<file path="config.mk">
export PLATFORM = asap7
export DESIGN_NAME = sdram_bscan_ctl
export DESIGN_NICKNAME = d
export VERILOG_FILES = /design/src/rtl/sdram_bscan_ctl.sv
export SDC_FILE = /design/constraint.sdc
export NUM_CORES = 1
export LEC_CHECK = 0
export BUFFER_PORTS_ARGS = -buffer_cell BUFx2_ASAP7_75t_R
export CELL_PAD_IN_SITES_DETAIL_PLACEMENT = 0
export CELL_PAD_IN_SITES_GLOBAL_PLACEMENT = 2
export CORE_UTILIZATION = 37
export CORNER = TC
export DETAILED_ROUTE_END_ITERATION = 10
export GPL_ROUTABILITY_DRIVEN = 0
export PLACE_DENSITY_LB_ADDON = 0.3
export SLEW_MARGIN = 10
export SYNTH_ARGS = -nofsm -noshare
export SYNTH_HDL_FRONTEND = slang
export SYNTH_SLANG_ARGS = --single-unit
export TNS_END_PERCENT = 20
</file>
<file path="constraint.sdc">
# times in ps, capacitances in fF
create_clock -name clk -period 410 [get_ports clk]
set_input_delay 41 -clock clk [delete_from_list [all_inputs] [get_ports clk]]
set_output_delay 41 -clock clk [all_outputs]
set_load 5 [all_outputs]
</file>
<file path="src/rtl/sdram_bscan_ctl.sv">
// rtl/sdram_bscan_ctl.sv - boundary-scan sequencer for the SDRAM MD pad ring
//
// Runs one capture-shift-update pass over the MD boundary-scan chain per start
// request and returns the captured pad values in parallel.
//
// Ports:
//   clk, reset        system clock, synchronous active-high reset
//   start             request a pass (accepted in IDLE or DONE only)
//   update_en         latched with start; 1 = pulse BScanUpdate at the end
//   load_data         latched with start; cell k ends up holding load_data[k]
//   mode_req          requested BScanMode level (frozen while busy)
//   bscan_out         chain tail (cell CHAIN_LEN-1 serial out)
//   bscan_in          serial data into cell 0
//   BScanShift/Clock/Mode/Update  pad chain controls
//   cap_data          captured pad values, cap_data[k] = cell k
//   busy, done        pass in progress / one-cycle completion pulse

module sdram_bscan_ctl #(
   parameter int CHAIN_LEN = 32,
   parameter int CNT_W     = 6
) (
   input  logic                 clk,
   input  logic                 reset,
   input  logic                 start,
   input  logic                 update_en,
   input  logic [CHAIN_LEN-1:0] load_data,
   input  logic                 mode_req,
   input  logic                 bscan_out,
   output logic                 bscan_in,
   output logic                 BScanShift,
   output logic                 BScanClock,
   output logic                 BScanMode,
   output logic                 BScanUpdate,
   output logic [CHAIN_LEN-1:0] cap_data,
   output logic                 busy,
   output logic                 done
);

   typedef enum logic [2:0] {
      S_IDLE,
      S_CAPTURE,
      S_SHIFT,
      S_UPDATE,
      S_DONE
   } state_t;

   localparam logic [CNT_W-1:0] LAST = CNT_W'(CHAIN_LEN - 1);

   state_t               state, state_n;
   logic                 phase, phase_n;   // 0 = scan clock low cycle, 1 = high cycle
   logic [CNT_W-1:0]     cnt, cnt_n;
   logic                 accept;
   logic                 upd_q;
   logic [CHAIN_LEN-1:0] ld_q;
   logic                 shift_bit;

   always_comb begin
      state_n = state;
      phase_n = phase;
      cnt_n   = cnt;
      accept  = 1'b0;
      case (state)
         S_IDLE, S_DONE: begin
            if (start) begin
               state_n = S_CAPTURE;
               phase_n = 1'b0;
               accept  = 1'b1;
            end else begin
               state_n = S_IDLE;
            end
         end
         S_CAPTURE: begin
            if (!phase) begin
               phase_n = 1'b1;
            end else begin
               state_n = S_SHIFT;
               phase_n = 1'b0;
               cnt_n   = '0;
            end
         end
         S_SHIFT: begin
            if (!phase) begin
               phase_n = 1'b1;
            end else if (cnt == LAST) begin
               state_n = upd_q ? S_UPDATE : S_DONE;
               phase_n = 1'b0;
            end else begin
               cnt_n   = cnt + 1'b1;
               phase_n = 1'b0;
            end
         end
         S_UPDATE: begin
            if (!phase) begin
               phase_n = 1'b1;
            end else begin
               state_n = S_DONE;
               phase_n = 1'b0;
            end
         end
         default: begin
            state_n = S_IDLE;
            phase_n = 1'b0;
         end
      endcase
   end

   // MSB first: bit i of the pass presents load_data[CHAIN_LEN-1-i].
   always_comb begin
      shift_bit = 1'b0;
      for (int k = 0; k < CHAIN_LEN; k++) begin
         if (cnt_n == CNT_W'(CHAIN_LEN - 1 - k)) shift_bit = ld_q[k];
      end
   end

   // Outputs are registered from the next state, so each output cycle
   // reflects the state the sequencer occupies in that same cycle.
   always_ff @(posedge clk) begin
      if (reset) begin
         state       <= S_IDLE;
         phase       <= 1'b0;
         cnt         <= '0;
         upd_q       <= 1'b0;
         ld_q        <= '0;
         bscan_in    <= 1'b0;
         BScanShift  <= 1'b0;
         BScanClock  <= 1'b0;
         BScanMode   <= 1'b0;
         BScanUpdate <= 1'b0;
         cap_data    <= '0;
         busy        <= 1'b0;
         done        <= 1'b0;
      end else begin
         state <= state_n;
         phase <= phase_n;
         cnt   <= cnt_n;
         if (accept) begin
            ld_q  <= load_data;
            upd_q <= update_en;
         end
         busy        <= (state_n == S_CAPTURE) || (state_n == S_SHIFT) || (state_n == S_UPDATE);
         done        <= (state_n == S_DONE);
         BScanShift  <= (state_n == S_SHIFT);
         BScanClock  <= ((state_n == S_CAPTURE) || (state_n == S_SHIFT)) && phase_n;
         BScanUpdate <= (state_n == S_UPDATE);
         if ((state_n == S_SHIFT) && !phase_n) bscan_in <= shift_bit;
         if ((state_n == S_IDLE) || (state_n == S_DONE)) BScanMode <= mode_req;
         // End of a shift low cycle: the tail holds the cell that bit i lands on.
         if ((state == S_SHIFT) && !phase) begin
            for (int k = 0; k < CHAIN_LEN; k++) begin
               if (cnt == CNT_W'(CHAIN_LEN - 1 - k)) cap_data[k] <= bscan_out;
            end
         end
      end
   end

endmodule

</file>
Word-level counts from Yosys, hierarchy flattened:

Index checks and enable logic that the tools add are counted.

* register bits after elaboration: 82
* input port bits: 38
* output and inout bits: 39
* word-level logic and storage cells: 209

* add/sub/neg operators: 1
* equal/unequal tests: 70
* multiplexer cells: 48
* reduce and logical (&&, ||, !) cells: 46

Operators by type and width (count)
* 6-bit by 5-bit == test with 1-bit output (second input constant): 32
* 6-bit by 4-bit == test with 1-bit output (second input constant): 16
* 2-bit AND reduction: 32
* 6-bit by 3-bit == test with 1-bit output (second input constant): 8
* 1-bit 2-to-1 mux: 37
* 6-bit by 2-bit == test with 1-bit output (second input constant): 4
* 6-bit 2-to-1 mux: 3
* 3-bit 2-to-1 mux: 5
* 3-bit by 2-bit == test with 1-bit output (second input constant): 4
* 6-bit by 1-bit == test with 1-bit output (second input constant): 2
* 6-bit logical NOT: 2
* 3-bit one-hot mux with 4 select lines: 1
* 6-bit one-hot mux with 2 select lines: 1
* 6-bit by 1-bit adder with 6-bit output (second input constant): 1
* 3-bit by 1-bit == test with 1-bit output (second input constant): 2
* 3-bit == test (second input constant): 2
* 3-bit logical NOT: 2
* 1-bit logical AND: 3
* 1-bit logical OR: 3
* 3-bit OR reduction: 1
* 1-bit logical NOT: 2
* 1-bit one-hot mux with 2 select lines: 1
* 2-bit OR reduction: 1

Longest topological paths before layout:

Gate-level depths: netlist (run 1).

* depth in word-level cells: 37
* depth in mapped cells: 11
* mapped depth without buffers: 8

Least setup slack after synthesis (run 1):

OpenSTA, ideal clock, no wires.

* path type: register to register
* start point: reg cnt[2]
* end point: reg bscan_in
* library setup time: 6.2 ps
* arrival: 354.3 ps
* data required time: 403.8 ps
* slack: 49.5 ps
* cell stages (with the launch flop): 10
* path buffers: 1
* clock period less this slack: 360.5 ps
* cell sequence: DFFHQNx1 BUFx6f OR4x1 OR3x2 AOI21x1 OA21x2 OAI21x1 OA211x2 OR5x1 OA31x2

* longest elaborated chain between the ends: 37
* elaborated cells between the ends (all ways): 75
* classes of those cells: 1 x add/sub; 33 x eq/ne; 39 x mux; 2 x reduce/logical

RTL lines
* from (decl): line 51 `logic [CNT_W-1:0] cnt, cnt_n;`
* from (signal assigned): line 135 `cnt <= cnt_n;`
* 6-bit by 1-bit adder with 6-bit output / 6-bit by 5-bit == test with 1-bit output (equally long branches): line 88, 84
* 6-bit 2-to-1 mux: line 84 `end else if (cnt == LAST) begin`
* 6-bit 2-to-1 mux: line 82 `if (!phase) begin`
* 6-bit one-hot mux with 2 select lines: line 62 `case (state)`
* 6-bit by 5-bit == test with 1-bit output: line 111 `if (cnt_n == CNT_W'(CHAIN_LEN - 1 - k)) shift_bit = ld_q[k];`
* 1-bit 2-to-1 mux (32 in series): line 111
* to (signal assigned): line 145 `if ((state_n == S_SHIFT) && !phase_n) bscan_in <= shift_bit;`
* to (decl): line 29 `output logic bscan_in,`

Parallel ways exist; a longest one is shown, timed or not.
A chain may end at the register's enable or synchronous reset.

Final worst setup path (run 1):

* start point: reg state[1]
* end point: reg bscan_in

* longest elaborated chain between the ends: 35
* elaborated cells between the ends (all ways): 81
* classes of those cells: 36 x eq/ne; 39 x mux; 6 x reduce/logical

RTL lines
* from (decl): line 49 `state_t state, state_n;`
* from (signal assigned): line 133 `state <= state_n;`
* 3-bit by 2-bit == test with 1-bit output / 3-bit by 1-bit == test with 1-bit output (equally long branches): line 62
* 6-bit one-hot mux with 2 select lines: line 62
* 6-bit by 5-bit == test with 1-bit output: line 111
* 1-bit 2-to-1 mux (32 in series): line 111

Parallel ways exist; a longest one is shown, timed or not.

==> results.json, run 1 <==
{
  "p_per_area_nw_per_um2": 7040,
  "num_rows": 47,
  "ff2ff_path_depth": 8,
  "grt_overflow_total": 0,
  "ant_nets": 0,
  "maxCapViolations": 0,
  "path_cells": "INVx2, AND4x1, AO32x1, AND2x2, OAI21x1, OA211x2, OR5x1, OA31x2",
  "max_slew_margin_pct": 52.7,
  "rsz0062_at_grt": "no",
  "worst_clock_skew_ps": 4.07,
  "yosysWarnings": 1,
  "slew_viol_final": 0,
  "netlist_instances": 492,
  "synth_most_common_cell": "DFFHQNx1",
  "cp_num_buf_inv": 1,
  "hpwl_um": 948,
  "grt_util_all_layers_pct": 6.88,
  "ioPinCount": 77,
  "cts.clk_slew.worst_paths_ps": 25,
  "rr_endpoint": "bscan_in$_SDFFE_PP0P_",
  "path_depth": 8,
  "seq_area_frac_synth_pct": 37.6,
  "place_area_sq_um": 68.5,
  "leakage_nw": 68.2,
  "async_reset_ff_share_pct": 0,
  "cp-end-kind": "register",
  "grt_first_pass_wirelength_mm": 2.01,
  "setup_viol": 0,
  "yosys-top-cells-count": "DFFHQNx1, INVx1, NAND2x1",
  "slowest_stage": "DFFHQNx1",
  "viasPerCell": 6.81,
  "run_status": "finished clean",
  "worstPathArrival_ps": 453,
  "worst_path_largest_cell_delay_ps": 85,
  "routed_wl_mm": 1.28,
  "post-route-min-period_ps": 392,
  "cts-resized-gates": 0,
  "die_area_sq_um": 226,
  "worst_pin_slew_ps": 151,
  "reg2reg_slack_ps": 18,
  "timing.setup.tns_ps": 0,
  "dp.cells": 638,
  "synthTopCellsByArea": "DFFHQNx1, OA211x2, NAND2x1",
  "antenna_cells": 0,
  "ys_ff_latch": 81,
  "die_width_um": 15.0,
  "fin_cells": 671,
  "drt_iter0_drc": 81,
  "finalHoldViolations": 0,
  "grt_max_degree": 59,
  "cp.required_ps": 471,
  "critPathMaxFanout": 10,
  "critPathTopFamily": "simple AND/OR/NAND/NOR gates",
  "finalPower_mw": 0.507,
  "area_growth_pct": 14.7,
  "grt_pass1_vias": 4177,
  "synthFlopType": "DFFHQNx1",
  "worstSetupEndpoint": "bscan_in$_SDFFE_PP0P_",
  "rr_startpoint": "state[1]$_SDFF_PP0_",
  "nets": 610,
  "ir_worst_vdd_uv": 1860,
  "synth_area_sq_um": 62.8,
  "timing.fmax_mhz": 2550,
  "finalInstanceArea_sq_um": 72.0,
  "avgSynthCellArea_sq_um": 0.128,
  "cp-start-kind": "register",
  "clock_path_buffers": 2,
  "drc_errors": 0,
  "layout-drive-gt1-share_pct": 39.9,
  "clkLatencyLatePin_ps": 65,
  "vias": 4569,
  "dr.pass1.iters": 3,
  "hold_ws_ps": 4.53,
  "cts_htree_levels": 3,
  "finalCritPeriodShare_pct": 95.7,
  "post_drt_wl_per_cell_um": 1.90,
  "critPathKind": "reg -> reg",
  "min_path_type": "in -> reg",
  "synth_top_area_share_pct": 37.6,
  "core_region_area_sq_um": 164,
  "cts_inserted_buffers": 9,
  "root_buffer": "BUFx4",
  "crit_start": "state[1]$_SDFF_PP0_",
  "initial_core_util_pct": 38.2,
  "portBuffers": 76,
  "die_y_um": 15.0,
  "cts_tree": "built",
  "cts.sinks": 81,
  "synth_largest_area_cell": "DFFHQNx1",
  "synth_cell_types": 41,
  "syn_nets": 530
}
[registers in the layout, summed over array words and instances (netlist names), 2 cells and up]
signal,count
state,2
ld_q,32
cap_data,32
cnt,6
[metal layers]
layer / up-vias / wire length (um) / GRT usage (%)
M1: 1859 / - / -
M2: 2448 / 552 / 16.0
M3: 214 / 583 / 12.6
M4: 48 / 90 / 2.37
M5: 0 / 52 / 2.79
M6: 0 / 0 / 0
M7: - / 0 / 0
[cell usage in the layout (no fill, tap or decap), types with 3 or more instances in the layout]
cell | Yosys | layout
AND2x2 | 12 | 12
AND3x1 | 36 | 36
AND4x2 | 3 | 3
AO21x1 | 16 | 16
AO32x1 | 3 | 3
AOI21x1 | 6 | 6
BUFx2 | 24 | 93
BUFx3 | 1 | 11
BUFx4 | 0 | 9
BUFx4f | 2 | 3
DFFHQNx1 | 81 | 81
INVx1 | 54 | 53
INVx2 | 2 | 3
NAND2x1 | 52 | 52
NAND3x1 | 3 | 3
NOR2x1 | 17 | 17
OA211x2 | 42 | 42
OA21x2 | 22 | 22
OA22x2 | 3 | 3
OA31x2 | 4 | 4
OAI21x1 | 26 | 26
OAI22x1 | 7 | 7
OR2x2 | 8 | 8
OR3x1 | 34 | 34
OR4x1 | 3 | 3
OR5x1 | 4 | 4
[where the power goes]
group          total [mW]  internal (mW)  switching [mW]
registers           0.259          0.249          0.0103
logic              0.0652         0.0322          0.0330
clock network       0.182         0.0988          0.0836
total               0.507          0.380           0.127
[kinds of logic (layout without fill, tap and decap cells)]
family | after synthesis | in the layout | share of synthesized area [%]
and+or+nand+nor | 178 | 178 | 25.9
AOI/OAI and AO/OA | 136 | 136 | 25.8
buffers and inverters | 96 | 181 | 10.4
DFF | 81 | 81 | 37.6
xor gates and xnor gates | 1 | 1 | 0.279
[worst min path at each step]
stage	cells after the start	slack, ps	from	endpoint
final	2	5	reset	cnt[0]$_SDFF_PP0_
after CTS	2	2	load_data[17]	ld_q[17]$_SDFFE_PP0P_
after floorplan	2	56	start	phase$_SDFF_PP0_
after global placement	2	66	cap_data[23]$_SDFFE_PP0P_	cap_data[23]$_SDFFE_PP0P_
after detailed placement	2	67	cap_data[17]$_SDFFE_PP0P_	cap_data[17]$_SDFFE_PP0P_
after global routing	2	0.009	load_data[18]	ld_q[18]$_SDFFE_PP0P_
[area by class of cell]
class                   count  area (sq um)
inverters                  59          2.80
clock inverters             1         0.102
multi-input cells         315          32.6
fillers                   880          92.5
well taps                  94          2.74
repair buffers            106          8.03
flip-flops and latches     81          23.6
clock buffers              15          2.11
[worst register-to-register path: cells and delay by family (launching register included)]
kind / cells / stage delay (ps)
AO/OA/AOI/OAI: 4 / 130
buffers and inverters: 1 / 31
flip-flops: 1 / 85
AND/OR/NAND/NOR: 3 / 142
[stage by stage]
step                      utilization, %  worst slack, ps
after floorplan                        -             49.5
after global placement              41.7             29.2
after detailed placement            41.7             26.4
after CTS                           43.0             21.2
after global routing                43.8             11.8
final                               43.8             17.6
[timing repair]
action,4_1_cts,5_1_grt
endpoints found under the hold margin,0,17
setup buffers,0,0
hold buffers,0,17
(Power assumes the default switching activity.)
==> run 2, diff against run 1 <==
--- a/config.mk
+++ b/config.mk
@@ -7,8 +7,8 @@
 export LEC_CHECK = 0
 export BUFFER_PORTS_ARGS = -buffer_cell BUFx2_ASAP7_75t_R
 export CELL_PAD_IN_SITES_DETAIL_PLACEMENT = 0
-export CELL_PAD_IN_SITES_GLOBAL_PLACEMENT = 2
-export CORE_UTILIZATION = 37
+export CELL_PAD_IN_SITES_GLOBAL_PLACEMENT = 1
+export CORE_UTILIZATION = 40
 export CORNER = TC
 export DETAILED_ROUTE_END_ITERATION = 10
 export GPL_ROUTABILITY_DRIVEN = 0
==> run 2 against run 1 <==
Effect of this change:
- clock-buffer cell count unchanged
- final cell count is 2.7% lower
- critical path depth is the same
- worst hold slack better by 0.55 ps
- first-iteration DRC count decreased by 2.5%
- register-to-register slack better by 4 ps
- largest power group unchanged
==> results.json, run 2 (synthesis gave the netlist of run 1 again) <==
{
  "min_path_type": "in -> reg",
  "finalInstanceArea_sq_um": 70.7,
  "maxCapViolations": 0,
  "ff2ff_path_depth": 8,
  "worst_pin_slew_ps": 158,
  "rr_startpoint": "state[0]$_SDFF_PP0_",
  "critPathMaxFanout": 8,
  "power.share.switching_pct": 24.7,
  "worstPathArrival_ps": 450,
  "reg_top3": "cap_data x32, ld_q x32, cnt x6",
  "max_slew_margin_pct": 50.5,
  "power_report.internal_total_mw": 0.373,
  "cts.sinks": 81,
  "dr_wl_m4_um": 93,
  "cts_inserted_buffers": 9,
  "place_area_sq_um": 68.7,
  "post_drt_wl_per_cell_um": 1.90,
  "routed_wl_mm": 1.24,
  "finalCritPeriodShare_pct": 94.6,
  "post-route-min-period_ps": 388,
  "dr.pass1.iters": 5,
  "cp-end-kind": "register",
  "initial_core_util_pct": 40.5,
  "root_buffer": "BUFx4",
  "grt_pass1_vias": 4225,
  "ant_nets": 0,
  "cts.clk_slew.worst_paths_ps": 25,
  "reg2reg_slack_ps": 22,
  "grt_overflow_total": 0,
  "slew_viol_final": 0,
  "die_y_um": 14.5,
  "dr.max_layer_used": "M5",
  "pwr-share-clk_pct": 34.8,
  "final_common_cell": "DFFHQNx1",
  "p_seq_share_pct": 52.4,
  "comb_power_share_pct": 12.8,
  "ir_worst_vdd_uv": 1900,
  "vias": 4472,
  "finalHoldViolations": 0,
  "rsz0062_at_grt": "no",
  "multi_input_area_sq_um": 32.6,
  "worst_path_largest_cell_delay_ps": 87,
  "p_per_area_nw_per_um2": 7000,
  "clock_path_buffers": 2,
  "cp.required_ps": 472,
  "layout_common_cells": "DFFHQNx1, BUFx2, INVx1, NAND2x1, OA211x2",
  "cts_htree_levels": 3,
  "grt_max_degree": 52,
  "ioPinCount": 77,
  "cp_num_buf_inv": 0,
  "postCtsSetupRepairBufs": 0,
  "slowest_stage": "DFFHQNx1",
  "portBuffers": 76,
  "drt_iter0_drc": 79,
  "hp-start": "load_data[21]",
  "critPathTopFamily": "simple AND/OR/NAND/NOR gates",
  "run_status": "finished clean",
  "timing.setup.tns_ps": 0,
  "path_depth": 8,
  "fillers": 830,
  "clkLatencyLatePin_ps": 64,
  "rr_endpoint": "bscan_in$_SDFFE_PP0P_",
  "viasPerCell": 6.85,
  "timing.fmax_mhz": 2580,
  "area_growth_pct": 12.6,
  "die_area_sq_um": 211,
  "nets": 595,
  "leakage_nw": 67.1,
  "critPathKind": "reg -> reg",
  "drc_errors": 0,
  "min_path_cells": 2,
  "hpwl_um": 923,
  "layout-drive-gt1-share_pct": 38.1,
  "path_cells": "XOR2x1, AND3x1, OA22x2, AND2x2, OAI21x1, OA211x2, OR5x1, OA31x2",
  "whs_endpoint": "ld_q[21]$_SDFFE_PP0P_",
  "cts-resized-gates": 0,
  "cts_tree": "built",
  "worst_clock_skew_ps": 3.39,
  "core_region_area_sq_um": 155,
  "setup_viol": 0,
  "final-seq-area_sq_um": 23.6,
  "die_width_um": 14.5,
  "wirelength_m2_um": 520,
  "grt_util_all_layers_pct": 7.28,
  "antenna_cells": 0,
  "cts_hold_buffers": 0,
  "wl_m3_um": 578,
  "num_rows": 46,
  "grt_first_pass_wirelength_mm": 1.99,
  "p_switching_mw": 0.122,
  "cp-start-kind": "register"
}
## run 2: cell count changes in the layout (fill, tap and decap cells not counted)
cell    delta
BUFx2     -15
BUFx3      +2
BUFx4f     -2
INVx5      -1
## run 2: per-layer routing
metal	vias to the layer above	track usage, %
M7	-	0
M6	0	0
M5	0	2.80
M4	50	2.40
M3	191	14.0
M2	2403	16.4
M1	1828	-
## run 2: cell type report
| type | instances | share of cell area (%) |
|---|---|---|
| inverter | 59 | 3.96 |
| timing repair buffer | 91 | 9.86 |
| multi-input combinational | 315 | 46.1 |
| clock buffer | 15 | 2.87 |
| sequential | 81 | 33.4 |
| tap | 92 | 3.80 |
## run 2: how the worst max path moves through the flow
stage	from	endpoint	slack, ps
global placement	state[0]$_SDFF_PP0_	bscan_in$_SDFFE_PP0P_	31
detailed placement	state[0]$_SDFF_PP0_	bscan_in$_SDFFE_PP0P_	28
finish	state[0]$_SDFF_PP0_	bscan_in$_SDFFE_PP0P_	22
CTS	state[0]$_SDFF_PP0_	bscan_in$_SDFFE_PP0P_	24
floorplan	cnt[2]$_SDFF_PP0_	bscan_in$_SDFFE_PP0P_	49
global route	state[0]$_SDFF_PP0_	bscan_in$_SDFFE_PP0P_	14
## run 2: power by group through the flow
stage | logic (mW) | registers (mW) | clock network (mW)
after floorplan | 0.0549 | 0.266 | 0
after global placement | 0.0630 | 0.269 | 0
after detailed placement | 0.0631 | 0.269 | 0
after CTS | 0.0635 | 0.259 | 0.175
after global routing | 0.0669 | 0.260 | 0.182
final | 0.0633 | 0.259 | 0.172
## run 2: metrics by stage
stage / hold slack [ps] / utilization (%) / std cells / power, mW / setup WS [ps]
2_1_floorplan: 56.5 / - / 492 / 0.321 / 49.5
3_3_place_gp: 66.0 / 44.3 / 638 / 0.332 / 31.1
3_5_place_dp: 66.4 / 44.3 / 638 / 0.332 / 28.0
4_1_cts: 3.19 / 45.6 / 653 / 0.498 / 23.7
5_1_grt: 0.295 / 45.6 / 653 / 0.508 / 13.6
6_report: 5.09 / 45.6 / 653 / 0.495 / 22.0
==> run 3, diff against run 2 <==
--- a/config.mk
+++ b/config.mk
@@ -5,12 +5,10 @@
 export SDC_FILE = /design/constraint.sdc
 export NUM_CORES = 1
 export LEC_CHECK = 0
-export BUFFER_PORTS_ARGS = -buffer_cell BUFx2_ASAP7_75t_R
-export CELL_PAD_IN_SITES_DETAIL_PLACEMENT = 0
-export CELL_PAD_IN_SITES_GLOBAL_PLACEMENT = 1
 export CORE_UTILIZATION = 40
 export CORNER = TC
 export DETAILED_ROUTE_END_ITERATION = 10
+export DONT_BUFFER_PORTS = 1
 export GPL_ROUTABILITY_DRIVEN = 0
 export PLACE_DENSITY_LB_ADDON = 0.3
 export SLEW_MARGIN = 10
==> run 3 against run 2 <==
Effect of this change:
- clock power rose by 17%
- flip-flop and latch count stayed put
- setup slack worse by 11 ps
- critical path depth unchanged
- cell area shrank 2.1%
- sequential power is essentially flat
- clock-buffer cell count is 3 lower
- global-route usage is essentially flat
- highest routed layer unchanged
==> results.json, run 3 (synthesis gave the netlist of run 1 again) <==
{
  "place_area_sq_um": 62.7,
  "die_y_um": 14.5,
  "cts-resized-gates": 0,
  "timing.setup.tns_ps": 0,
  "fin_util_pct": 44.6,
  "cp-end-kind": "register",
  "crit_start": "state[0]$_SDFF_PP0_",
  "critPathKind": "reg -> reg",
  "ioPinCount": 77,
  "max_slew_margin_pct": 30.0,
  "antenna_cells": 0,
  "viasPerCell": 7.06,
  "core_region_area_sq_um": 155,
  "grt_max_degree": 72,
  "run_status": "finished clean",
  "maxCapViolations": 0,
  "grt_overflow_total": 0,
  "fin_cells": 628,
  "final_common_cell": "DFFHQNx1",
  "finalHoldViolations": 0,
  "p_per_area_nw_per_um2": 7580,
  "initial_core_util_pct": 40.5,
  "clkLatencyLatePin_ps": 65,
  "post_drt_wl_per_cell_um": 1.99,
  "rsz0062_at_grt": "no",
  "rr_startpoint": "state[0]$_SDFF_PP0_",
  "cp-start-kind": "register",
  "reg_top3": "cap_data x32, ld_q x32, cnt x6",
  "power.share.switching_pct": 24.5,
  "dp.cells": 558,
  "setup_viol": 0,
  "layout_common_cells": "DFFHQNx1, BUFx2, INVx1, NAND2x1, OA211x2",
  "path_cells": "XOR2x1, AND3x1, OA31x2, OAI22x1, OA21x2, OA211x2, OR5x1, OA31x2",
  "num_rows": 46,
  "dr.pass1.iters": 4,
  "critPathMaxFanout": 8,
  "layout-drive-gt1-share_pct": 35.3,
  "path_common_cell": "OA31x2",
  "grt_first_pass_wirelength_mm": 1.98,
  "worstPathArrival_ps": 461,
  "slew_viol_final": 0,
  "timing.fmax_mhz": 2510,
  "drt_iter0_drc": 113,
  "postCtsSetupRepairBufs": 0,
  "nets": 569,
  "finalInstanceArea_sq_um": 69.2,
  "vias": 4432,
  "reg2reg_slack_ps": 11,
  "slowest_stage": "DFFHQNx1",
  "leakage_nw": 63.3,
  "grt_util_all_layers_pct": 7.32,
  "portBuffers": 0,
  "cts_tree": "built",
  "worst_clock_skew_ps": 3.97,
  "cts.sinks": 81,
  "cts_htree_levels": 3,
  "rr_endpoint": "bscan_in$_SDFFE_PP0P_",
  "drc_errors": 0,
  "grt_pass1_vias": 4143,
  "cts.clk_slew.worst_paths_ps": 26,
  "worst_path_largest_cell_delay_ps": 88,
  "min_path_type": "in -> reg",
  "post-route-min-period_ps": 399,
  "power_report.internal_total_mw": 0.396,
  "clock_path_buffers": 2,
  "cts_inserted_buffers": 9,
  "p_seq_share_pct": 49.4,
  "worstSetupEndpoint": "bscan_in$_SDFFE_PP0P_",
  "p_switching_mw": 0.128,
  "pwr-share-clk_pct": 38.5,
  "die_area_sq_um": 211,
  "worst_pin_slew_ps": 224,
  "cp.required_ps": 473,
  "finalCritPeriodShare_pct": 97.3,
  "hpwl_um": 885,
  "ir_worst_vdd_uv": 1980,
  "root_buffer": "BUFx4",
  "ant_nets": 0,
  "finalPower_mw": 0.524,
  "comb_power_share_pct": 12.1,
  "routed_wl_mm": 1.25,
  "area_growth_pct": 10.2,
  "die_width_um": 14.5,
  "ff2ff_path_depth": 8
}
[run 3: cell types whose count changed in the layout (fill, tap and decap cells not counted)]
cell / delta
BUFx10: -2
BUFx2: -24
BUFx24: +2
BUFx3: -3
BUFx4f: -1
BUFx6f: -1
INVx3: +4
[run 3: cell type report]
cell class / count / area (sq um)
Fill cell: 791 / 85.8
Multi-Input combinational cell: 315 / 32.6
Sequential cell: 81 / 23.6
Timing Repair Buffer: 65 / 4.96
Inverter: 59 / 2.80
Tap cell: 92 / 2.68
Clock buffer: 12 / 2.23
Clock inverter: 4 / 0.292
[run 3: stage by stage]
stage / setup slack (ps) / hold WS, ps
2_1_floorplan: 49.5 / 56.5
3_3_place_gp: 20.9 / 39.3
3_5_place_dp: 16.9 / 40.3
4_1_cts: 12.6 / 1.46
5_1_grt: 0.469 / 0.0996
6_report: 11.3 / 4.78
[run 3: worst max-delay path: cells and delay by family (launching register included)]
kind | cells | cell delay [ps]
compound gates | 5 | 161
xor+xnor | 1 | 40
simple gates | 2 | 105
flops | 1 | 88
[run 3: worst min-delay path by stage]
stage,start,endpoint,slack (ps),cells past startpoint
3_3_place_gp,reset,phase$_SDFF_PP0_,39,1
6_report,load_data[15],ld_q[15]$_SDFFE_PP0P_,5,2
4_1_cts,load_data[27],ld_q[27]$_SDFFE_PP0P_,1,2
3_5_place_dp,reset,phase$_SDFF_PP0_,40,1
2_1_floorplan,start,phase$_SDFF_PP0_,56,2
5_1_grt,load_data[15],ld_q[15]$_SDFFE_PP0P_,0.1,2
[run 3: metal layers]
layer | track usage (%) | up-vias | part of all wire (%) | routed length, um
M2 | 16.9 | 2351 | 41 | 510
M3 | 13.8 | 249 | 47 | 590
M1 | - | 1778 | - | -
M4 | 2.93 | 54 | 8.8 | 110
M6 | 0 | 0 | 0 | 0
M7 | 0 | - | 0 | 0
M5 | 2.09 | 0 | 2.9 | 36
[run 3: what timing repair did]
action,in CTS,in global routing
endpoints found under the setup margin,0,0
endpoints found under the hold margin,65,14
hold buffers,40,14
[run 3: power groups by stage]
stage,clock (mW),sequential (mW),combinational (mW)
final,0.202,0.259,0.0637
after global routing,0.210,0.260,0.0673
after CTS,0.204,0.259,0.0614
after detailed placement,0,0.269,0.0526
after global placement,0,0.269,0.0522
after floorplan,0,0.266,0.0549
